$ cat config.mk
export PLATFORM = ihp-sg13g2
export DESIGN_NAME = emu_time_manager
export DESIGN_NICKNAME = d
export VERILOG_FILES = /design/src/rtl/emu_time_pkg.sv /design/src/rtl/emu_dt_min_tree.sv /design/src/rtl/emu_time_manager.sv
export SDC_FILE = /design/constraint.sdc
export NUM_CORES = 1
export LEC_CHECK = 0
export BUFFER_PORTS_ARGS = -buffer_cell sg13g2_buf_2
export CAP_MARGIN = 20
export CORE_MARGIN = 20
export CORE_UTILIZATION = 64
export CTS_CLUSTER_DIAMETER = 200
export DETAILED_ROUTE_END_ITERATION = 10
export PLACE_DENSITY_LB_ADDON = 0.25
export SETUP_SLACK_MARGIN = 0.02
export SLEW_MARGIN = 20
export SYNTH_ARGS = -nofsm -noshare
export SYNTH_HDL_FRONTEND = slang
export SYNTH_SLANG_ARGS = --single-unit
$ cat constraint.sdc
create_clock -name __emu_clk -period 10.5 [get_ports __emu_clk]
set_clock_uncertainty 0.1 [all_clocks]
set_input_delay 2.1 -clock __emu_clk [delete_from_list [all_inputs] [get_ports __emu_clk]]
set_output_delay 2.1 -clock __emu_clk [all_outputs]
set_load 0.1 [all_outputs]
$ cat src/rtl/emu_time_pkg.sv
// Shared types and default widths for the emulation time manager.
// DT_WIDTH may be overridden at compile time through the DT_WIDTH macro.
`ifndef DT_WIDTH
`define DT_WIDTH 16
`endif

package emu_time_pkg;

   localparam int unsigned DT_WIDTH_DEFAULT   = `DT_WIDTH;
   localparam int unsigned TIME_WIDTH_DEFAULT = 64;

   typedef enum logic [1:0] {
      RUN       = 2'd0,
      STOP      = 2'd1,
      RUN_UNTIL = 2'd2,
      SLEEP_FOR = 2'd3
   } emu_ctrl_mode_t;

   typedef enum logic [1:0] {
      ST_RUN    = 2'd0,
      ST_HOLD   = 2'd1,
      ST_UNTIL  = 2'd2,
      ST_HALTED = 2'd3
   } emu_tm_state_t;

   function automatic logic is_halted_state(input emu_tm_state_t s);
      return (s == ST_HOLD) || (s == ST_HALTED);
   endfunction

endpackage

$ cat src/rtl/emu_dt_min_tree.sv
// Combinational balanced min-reduction over N_IN packed unsigned values.
// Pairs are reduced level by level; an unpaired value passes to the next level.
module emu_dt_min_tree #(
   parameter int unsigned N_IN  = 2,
   parameter int unsigned WIDTH = 16
) (
   input  logic [N_IN*WIDTH-1:0] in_flat,
   output logic [WIDTH-1:0]      min_out
);

   localparam int unsigned LEVELS = (N_IN > 1) ? $clog2(N_IN) : 1;

   logic [WIDTH-1:0] work [N_IN];

   always_comb begin
      for (int unsigned i = 0; i < N_IN; i++) begin
         work[i] = in_flat[i*WIDTH +: WIDTH];
      end
      // At each level, slot i absorbs slot i+stride when that partner exists.
      for (int unsigned lvl = 0; lvl < LEVELS; lvl++) begin
         for (int unsigned i = 0; i < N_IN; i++) begin
            if (((i % (2 << lvl)) == 0) && ((i + (1 << lvl)) < N_IN)) begin
               if (work[i + (1 << lvl)] < work[i]) begin
                  work[i] = work[i + (1 << lvl)];
               end
            end
         end
      end
      min_out = work[0];
   end

endmodule

$ cat src/rtl/emu_time_manager.sv
// Global emulation time-step arbiter: grants the common dt, tracks absolute
// emulation time and applies host run/stop/run-until/sleep-for control.
module emu_time_manager
   import emu_time_pkg::*;
#(
   parameter int unsigned         N_REQ      = 2,
   parameter int unsigned         DT_WIDTH   = DT_WIDTH_DEFAULT,
   parameter int unsigned         TIME_WIDTH = TIME_WIDTH_DEFAULT,
   parameter logic [DT_WIDTH-1:0] DT_MAX     = '1
) (
   input  logic                      __emu_clk,
   input  logic                      __emu_rst,
   input  logic [N_REQ*DT_WIDTH-1:0] __emu_dt_req,
   input  logic [1:0]                ctrl_mode,
   input  logic [TIME_WIDTH-1:0]     ctrl_data,
   output logic [DT_WIDTH-1:0]       __emu_dt,
   output logic [TIME_WIDTH-1:0]     emu_time,
   output logic                      emu_halted
);

   localparam logic [TIME_WIDTH-1:0] DT_MAX_T = TIME_WIDTH'(DT_MAX);

   emu_tm_state_t  state, next_state;
   emu_ctrl_mode_t mode_q, mode_in;

   logic [TIME_WIDTH-1:0] stop_time, stop_time_next;
   logic [TIME_WIDTH-1:0] emu_time_next;
   logic [TIME_WIDTH-1:0] rem_full;
   logic [DT_WIDTH-1:0]   dt_tree, dt_min, rem_sat, dt_grant;
   logic                  mode_change;

   emu_dt_min_tree #(
      .N_IN  (N_REQ),
      .WIDTH (DT_WIDTH)
   ) u_min_tree (
      .in_flat (__emu_dt_req),
      .min_out (dt_tree)
   );

   assign mode_in     = emu_ctrl_mode_t'(ctrl_mode);
   assign mode_change = (mode_in != mode_q);

   assign dt_min   = (dt_tree > DT_MAX) ? DT_MAX : dt_tree;
   // Remaining distance to stop_time; zero once reached or already in the past.
   assign rem_full = (stop_time > emu_time) ? (stop_time - emu_time) : '0;
   assign rem_sat  = (rem_full > DT_MAX_T) ? DT_MAX : DT_WIDTH'(rem_full);

   // Next-state, next stop time and granted step.
   always_comb begin
      next_state     = state;
      stop_time_next = stop_time;
      dt_grant       = '0;

      case (state)
         ST_RUN:   dt_grant = dt_min;
         ST_UNTIL: dt_grant = (rem_sat < dt_min) ? rem_sat : dt_min;
         default:  dt_grant = '0;
      endcase
      if (__emu_rst) begin
         dt_grant = '0;
      end

      emu_time_next = emu_time + TIME_WIDTH'(dt_grant);

      // A mode change takes priority; the step this cycle still follows the old state.
      if (mode_change) begin
         case (mode_in)
            RUN:  next_state = ST_RUN;
            STOP: next_state = ST_HOLD;
            RUN_UNTIL: begin
               next_state     = ST_UNTIL;
               stop_time_next = ctrl_data;
            end
            SLEEP_FOR: begin
               next_state     = ST_UNTIL;
               stop_time_next = emu_time_next + ctrl_data;
            end
            default: next_state = ST_RUN;
         endcase
      end else if (state == ST_UNTIL) begin
         if ((rem_full == '0) || (emu_time_next == stop_time)) begin
            next_state = ST_HALTED;
         end
      end

      __emu_dt = dt_grant;
   end

   // State, control and time registers.
   always_ff @(posedge __emu_clk) begin
      if (__emu_rst) begin
         state      <= ST_RUN;
         mode_q     <= RUN;
         stop_time  <= '0;
         emu_time   <= '0;
         emu_halted <= 1'b0;
      end else begin
         state      <= next_state;
         mode_q     <= mode_in;
         stop_time  <= stop_time_next;
         emu_time   <= emu_time_next;
         emu_halted <= is_halted_state(next_state);
      end
   end

endmodule

* Word level (Yosys, flattened, before mapping) *
Index checks and enable logic that the tools add are counted.

cells by class
  $add $sub $neg = 3
  reduce and logical (&&, ||, !) cells = 8
  equal/unequal tests = 8
  mux-type cells = 11
  magnitude comparators = 4

operator list
  operator                count
  $pmux W64 S2            1
  $add A64 B16 Y64        1
  $add A64 B64 Y64        1
  $eq A64 B64 Y1          1
  $gt A64 B16 Y1 const B  1
  $gt A64 B64 Y1          1
  $logic_not A64 Y1       1
  $mux W16                4
  $mux W64                1
  $sub A64 B64 Y64        1
  $lt A16 B16 Y1          2
  $pmux W16 S2            1
  $eq A2 B2 Y1 const B    4
  $mux W2                 3
  $pmux W2 S3             1
  $eq A2 B1 Y1 const B    2
  $logic_not A2 Y1        2
  $logic_or A1 B1 Y1      2
  $ne A2 B2 Y1            1
  $reduce_and A2 Y1       1
  $reduce_bool A2 Y1      1
  $reduce_or A2 Y1        1

word-level totals
  output and inout port bits = 81
  flip-flop bits (word level) = 133
  logic and storage cells = 39

* Longest topological paths before layout *
Gate-level depths: netlist (run 1).

  depth in word-level cells = 16
  depth in mapped cells = 78
  mapped depth without buffers = 53

* Hierarchy *
From an unflattened synthesis (run 1), not the netlist that was laid out.

unflattened totals
  cells, all modules = 3651
  area total of the unflattened synthesis = 41224.6 µm²

by module, submodules not included
  module            sequential area each (µm²)  instances  area an instance (µm²)  cells each
  emu_time_manager  6466.5                      1          40259.4                 3572
  emu_dt_min_tree   0.0                         1          965.2                   79

* Worst setup path after synthesis (run 1) *
No wires, ideal clock.

  path kind = input-to-reg
  start point = input __emu_dt_req[5]
  end point = register stop_time[63]
  slack = 0.768 ns
  data arrival time = 9.510 ns
  setup time = 0.122 ns
  stages = 71
  buffers on the path = 18
  cells stage by stage = buf_1 -> nand2b_1 -> a21oi_1 -> o21ai_1 -> nand4_1 -> o21ai_1 -> buf_1 -> nand2_1 -> buf_2 -> mux2_1 -> buf_1 -> or3_1 -> a22oi_1 -> o21ai_1 -> nor2_1 -> nand3_1 -> mux2_2 -> or4_1 -> [35 not listed] -> o21ai_1 -> nand2_1 -> inv_1 -> and4_1 -> buf_4 -> or4_1 -> a22oi_1 -> o21ai_1 -> nand3_1 -> buf_4 -> o21ai_1 -> nand3_1 -> nor3_1 -> o21ai_1 -> a221oi_1 -> o21ai_1 -> xor2_1 -> a21oi_2

between the ends
  word-level cells in the longest chain between the ends = 9

ends and longest elaborated chain
  what                   RTL line                 RTL
  from (decl)            emu_time_manager.sv:13   input logic [N_REQ*DT_WIDTH-1:0] __emu_dt_req,
  $lt A16 B16 Y1         emu_dt_min_tree.sv:23    if (work[i + (1 << lvl)] < work[i]) begin
  $mux W16 *             emu_dt_min_tree.sv:23
  $lt A16 B16 Y1         emu_time_manager.sv:56   ST_UNTIL: dt_grant = (rem_sat < dt_min) ? rem_sat : dt_min;
  $mux W16               emu_time_manager.sv:56
  $pmux W16 S2 *         emu_time_manager.sv:54   case (state)
  $mux W16 *             emu_time_manager.sv:59   if (__emu_rst) begin
  named net __emu_dt[1]  emu_time_manager.sv:16   output logic [DT_WIDTH-1:0] __emu_dt,
  $add A64 B16 Y64 *     emu_time_manager.sv:63   emu_time_next = emu_time + TIME_WIDTH'(dt_grant);
  $add A64 B64 Y64 *     emu_time_manager.sv:76   stop_time_next = emu_time_next + ctrl_data;
  $pmux W64 S2 *         emu_time_manager.sv:67   case (mode_in)
  to (signal assigned)   emu_time_manager.sv:100  stop_time <= stop_time_next;
  to (decl)              emu_time_manager.sv:26   logic [TIME_WIDTH-1:0] stop_time, stop_time_next;

The timed path passes the listed nets; every way through them passes the cells marked *.
A chain may end at the register's enable or synchronous reset.

* Final worst setup path (run 1) *
  start point = input __emu_dt_req[14]
  end point = register stop_time[40]

between the ends
  word-level cells in the longest chain between the ends = 9

ends and longest elaborated chain
  what                RTL line
  $lt A16 B16 Y1      emu_dt_min_tree.sv:23
  $mux W16 *          emu_dt_min_tree.sv:23
  $lt A16 B16 Y1      emu_time_manager.sv:56
  $mux W16            emu_time_manager.sv:56
  $pmux W16 S2 *      emu_time_manager.sv:54
  $mux W16 *          emu_time_manager.sv:59
  $add A64 B16 Y64 *  emu_time_manager.sv:63
  $add A64 B64 Y64 *  emu_time_manager.sv:76
  $pmux W64 S2 *      emu_time_manager.sv:67

Every way passes the cells marked *; elsewhere a longest branch is shown, timed or not.

==> reports/metrics.yaml, run 1 <==
finalCriticalPeriod_ns: 10.41
critPathCaptureType: "register"
status: "finished, violations left"
dieHeight_um: 299.7
cts_buffers: 49
fmax_ghz: 0.09608
cp_data_required_time_ns: 10.65
timing_hold_violations_final: 0
port_buffers: 180
p_total_mw: 2.671
antenna_cells: 0
cts_sinks: 132
synth_comb_area_leader: "simple AND/OR/NAND/NOR gates"
avgRoutedWirePerCell_um: 25.42
drt-total-wl_um: 105400
slew_headroom_pct: 79.93
cts_buffer_depth: 3
drv_slew: 0
fillers: 3597
rr_startpoint: "emu_time[0]$_SDFF_PP0_"
root_buffer: "buf_8"
synth-xor-area-share_pct: 11.94
grt.overflow.total: 0
syn_area_um2: 43170
fin_ws_ns: 0.09244
worst_slew_pin_slew_ns: 0.5033
ys.flop_type: "dfrbpq_1"
power_density_nw_per_um2: 58.39
ir_drop_mv: 5.522
metal3_length_um: 45450
drc: 0
holdBufCountCts: 0
first_pass_iters: 5
ys_seq_area_share_pct: 14.98
via_count: 27680
ant_nets: 0
r2r_cells: 74
layout.nets: 4245
ys_ff_latch: 132
r2r-end: "stop_time[40]$_SDFFE_PP0P_"
h-tree-depth: 5
path_clk_slew_ns: 0.02
cp.arrival_ns: 10.56
layout-drive-gt1-share_pct: 8.609
crit_path_max_incr_delay_ns: 0.28
comb_power_share_pct: 46.4
cap_violations: 0
antenna_found_initial: 0
p_clk_share_pct: 24.8
synth.area.mux_share_pct: 1.770
cp_slowest_cell: "or4_1"
rrSetupSlack_ns: 0.35
intPower_mw: 1.634
hold_class: "register to register"
rows: 67
fp.coreArea_um2: 65650
min_from: "state[1]$_SDFF_PP0_"
track_usage_pct: 14.46
grt_max_degree: 17
leakage_nw: 1432
clock_latency_ns: 0.38
p_seq_share_pct: 28.8
violations: "max-fanout violations"
whs_path_depth: 2
yosys_warnings: 1
critPathMaxFanout: 6
pin_count: 181
swShare_pct: 38.76
setup_viol: 0
wl_metal2_um: 50650
drt-initial-drc-count: 2320
synth_compound_area_share_pct: 23.96
drv_fanout: 1
grt_pass1_wl_um: 159900
whs_endpoint: "state[1]$_SDFF_PP0_"
fin_util_pct: 69.68
startpoint_type: "primary input"
cp_common_cell: "buf_1"
rsz0062_at_grt: "yes"
metal4_length_um: 9092
synthCells: 3929
post-route-period-util_pct: 99.12
viasPerCell: 6.675
dp_hpwl_um: 83890
initial_core_util_pct: 65.76
dieArea_um2: 89830
setup_tns_ns: 0
die_w_um: 299.7
gp_congestion: 0.5314
power_switching_mw: 1.035
cts_tree: "done"
grt_pass1_vias: 24850
pre_cts_ws_ns: -0.2133
synth_cell_types: 42
synth_simple_gate_area_share_pct: 34.00
path_class: "primary input to register"
n_tap_cell: 0
syn_avg_cell_area_um2: 10.99
syn2layout_area_growth_pct: 5.951
==> per-stage QoR <==
stage,cells,area [µm²],hold WS (ns)
floorplan,4060,44120,0.1874
global placement,3974,42930,0.2048
detailed placement,3974,42930,0.2090
CTS,4027,44450,0.2176
global route,4147,45740,0.2532
finish,4147,45740,0.2263
==> worst max-delay path: cells and delay by family <==
kind,cells,cell delay (ns)
buffers and inverters,33,2.70
AOI/OAI and AO/OA,17,2.40
xor gates and xnor gates,4,0.56
and+or+nand+nor,22,2.75
==> routing by layer <==
metal / GRT usage, % / part of all wire (%) / up-vias
Metal1: - / - / 13560
Metal2: 35.88 / 48 / 12640
Metal3: 22.51 / 43 / 1453
Metal4: 0.9076 / 8.6 / 36
Metal5: 0 / 0.20 / -
==> final cells by class <==
cell class,instances,area (µm²),share of cell area [%]
tie,132,958.0,2.094
sequential,132,6467,14.14
clock inverter,4,21.77,0.04760
inverter,196,1089,2.380
clock buffer,49,1504,3.289
timing repair buffer,553,4614,10.09
multi-input combinational,3081,31090,67.96
==> layout by cell type, fill, tap and decap left out, types with 41 or more instances in the layout <==
cell type	Yosys	layout
a21o_1	91	90
a21oi_1	346	339
a221oi_1	106	106
a22oi_1	59	59
and2_1	108	105
buf_1	320	341
buf_2	124	197
buf_8	15	41
dfrbpq_1	132	132
inv_1	193	194
nand2_1	289	286
nand2b_1	149	146
nand3_1	124	124
nand4_1	57	57
nor2_1	440	434
nor2b_1	117	116
nor3_1	122	116
o21ai_1	401	401
or2_1	69	69
tiehi	1	132
xnor2_1	268	268
xor2_1	87	87
==> flip-flops by register name, indices dropped and copies added, names as in the netlist <==
signal	cells
mode_q	2
stop_time	64
emu_halted	1
state	1
emu_time	64
==> power by group through the flow <==
stage	Sequential, mW	Combinational [mW]	Clock, mW
2_1_floorplan	0.785	0.935	0
3_3_place_gp	0.772	1.14	0
3_5_place_dp	0.773	1.15	0
4_1_cts	0.768	1.16	0.664
5_1_grt	0.773	1.34	0.689
6_report	0.769	1.24	0.663
==> worst max path at each step <==
| stage | start | endpoint | slack [ns] | cells past startpoint |
|---|---|---|---|---|
| global placement | __emu_dt_req[0] | stop_time[56]$_SDFFE_PP0P_ | -0.08 | 60 |
| floorplan | __emu_dt_req[5] | stop_time[63]$_SDFFE_PP0P_ | 0.77 | 71 |
| CTS | __emu_dt_req[0] | stop_time[56]$_SDFFE_PP0P_ | 0.16 | 60 |
| detailed placement | __emu_dt_req[0] | stop_time[56]$_SDFFE_PP0P_ | -0.21 | 61 |
| global route | __emu_dt_req[15] | stop_time[40]$_SDFFE_PP0P_ | -0.54 | 75 |
| finish | __emu_dt_req[14] | stop_time[40]$_SDFFE_PP0P_ | 0.09 | 76 |
==> synthesized netlist by cell type (91+ instances only) <==
cell type,instances,area (µm²)
a21o_1,91,1156
a21oi_1,346,3139
a221oi_1,106,1539
and2_1,108,979.8
buf_1,320,2322
buf_2,124,1125
dfrbpq_1,132,6467
inv_1,193,1051
nand2_1,289,2097
nand2b_1,149,1352
nand3_1,124,1125
nor2_1,440,3193
nor2b_1,117,1061
nor3_1,122,1107
o21ai_1,401,3638
xnor2_1,268,3890
==> kinds of logic (layout without fill, tap and decap cells) <==
group / Yosys count / count (layout)
AND/OR/NAND/NOR: 1665 / 1665
flip-flops: 132 / 132
XOR/XNOR: 355 / 355
multiplexers: 42 / 42
AO/OA/AOI/OAI: 1019 / 1019
buffers and inverters: 715 / 802
other: 1 / 132
==> repair_timing <==
item / in CTS / in global routing
resized for setup: 0 / 67
setup endpoints to repair: 0 / 12
setup buffers: 0 / 120
No activity file was read; power rests on OpenSTA's default activity.
==> inputs of run 2 (changes only) <==
Settings changed: CORE_MARGIN 20 to unset, SETUP_SLACK_MARGIN 0.02 to 0.2.
==> reports/metrics.yaml, run 2 (synthesized netlist as in run 1, its figures left out) <==
status: "finished, violations left"
violations: "max-fanout violations"
layout-drive-gt1-share_pct: 8.589
die_w_um: 294.7
n_tap_cell: 0
rrSetupSlack_ns: 0.73
layout_commonest_cell: "nor2_1"
cp_common_cell: "o21ai_1"
grt_pass1_wl_um: 159300
cts_buffers: 49
port_buffers: 180
r2r_cells: 62
fin_util_pct: 68.14
grt_max_degree: 17
antenna_found_initial: 0
first_pass_iters: 5
rows: 68
gp_congestion: 0.5646
top_regs: "emu_time: 64 flops, stop_time: 64 flops, mode_q: 2 flops"
fmax_ghz: 0.09966
timing_hold_violations_final: 0
setup_viol: 0
rr_startpoint: "emu_time[0]$_SDFF_PP0_"
cap_violations: 0
cts_sinks: 132
cts_tree: "done"
h-tree-depth: 5
final_cell_mix: "nor2_1 (436), o21ai_1 (401), a21oi_1 (341), buf_1 (303), nand2_1 (286)"
drv_slew: 0
grt_pass1_vias: 25200
stdcell_count: 4110
drt-total-wl_um: 103300
whs_endpoint: "state[1]$_SDFF_PP0_"
rsz0062_at_grt: "yes"
ant_nets: 0
root_buffer: "buf_8"
grt.overflow.total: 0
dieHeight_um: 294.7
critPathMaxFanout: 7
post-route-period-util_pct: 95.56
holdBufCountCts: 0
avgRoutedWirePerCell_um: 25.13
crit_path_max_incr_delay_ns: 0.26
pin_count: 181
path_class: "primary input to register"
whs_path_depth: 2
fp.coreArea_um2: 66620
clock_latency_ns: 0.38
min_from: "state[1]$_SDFF_PP0_"
initial_core_util_pct: 64.80
power_density_nw_per_um2: 58.38
via_count: 27440
track_usage_pct: 14.95
path_clk_slew_ns: 0.02
startpoint_type: "primary input"
placed_cells: 3963
drt-initial-drc-count: 2657
cts_buffer_depth: 3
viasPerCell: 6.677
dieArea_um2: 86860
layout.nets: 4208
cp.arrival_ns: 10.18
finalCriticalPeriod_ns: 10.03
r2r-end: "stop_time[60]$_SDFFE_PP0P_"
cp_data_required_time_ns: 10.65
hold_class: "register to register"
leakage_nw: 1508
cp_slowest_cell: "a221oi_1"
dp_hpwl_um: 83130
ir_drop_mv: 1.801
critPathCaptureType: "register"
worst_slew_pin_slew_ns: 0.5294
syn2layout_area_growth_pct: 5.161
crit_start: "__emu_dt_req[14]"
slew_headroom_pct: 78.89
drv_fanout: 1
antenna_cells: 0
p_total_mw: 2.651
drc: 0
==> run 2: timing repair <==
| action | CTS | global route |
|---|---|---|
| setup buffers | 4 | 90 |
| resized for setup | 1 | 53 |
| pin swaps | 3 | 97 |
| setup endpoints to repair | 6 | 13 |
==> run 2: critical path: cells and delay by family <==
kind / cells / cell delay [ns]
XOR/XNOR: 4 / 0.64
AND/OR/NAND/NOR: 22 / 3.00
buffers and inverters: 9 / 0.95
multiplexers: 1 / 0.16
AO/OA/AOI/OAI: 25 / 3.33
==> run 2: power by group <==
part	switching (mW)	internal (mW)
logic	0.776	0.450
registers	0.0399	0.728
clock network	0.202	0.453
total	1.02	1.63
==> run 2: metal layers <==
metal | track usage, % | wire, µm
Metal2 | 36.93 | 49610
Metal3 | 23.23 | 44700
Metal4 | 0.9310 | 8706
Metal5 | 0.07987 | 285
==> run 2: how the worst max path moves through the flow <==
stage,slack [ns],to,cells after the start
floorplan,0.77,stop_time[63]$_SDFFE_PP0P_,71
global placement,-0.03,stop_time[63]$_SDFFE_PP0P_,60
detailed placement,-0.30,stop_time[63]$_SDFFE_PP0P_,58
CTS,0.20,stop_time[63]$_SDFFE_PP0P_,59
global route,-0.08,stop_time[60]$_SDFFE_PP0P_,60
finish,0.47,stop_time[60]$_SDFFE_PP0P_,61
==> run 2: layout make-up <==
type	count	area (µm²)
Clock buffer	49	1504
Clock inverter	4	21.77
Fill cell	3720	21230
Inverter	196	1089
Multi-Input combinational cell	3081	31080
Sequential cell	132	6467
Tie cell	132	958.0
Timing Repair Buffer	516	4280
==> run 2: stage by stage <==
stage	setup TNS [ns]	area [µm²]	hold slack [ns]	setup WS, ns
after floorplan	0	44120	0.1874	0.7676
after global placement	-0.05994	42840	0.2038	-0.02503
after detailed placement	-1.756	42840	0.2087	-0.2965
after CTS	0	44410	0.2136	0.2046
after global routing	-0.2586	45400	0.2395	-0.07713
final	0	45400	0.2149	0.4662
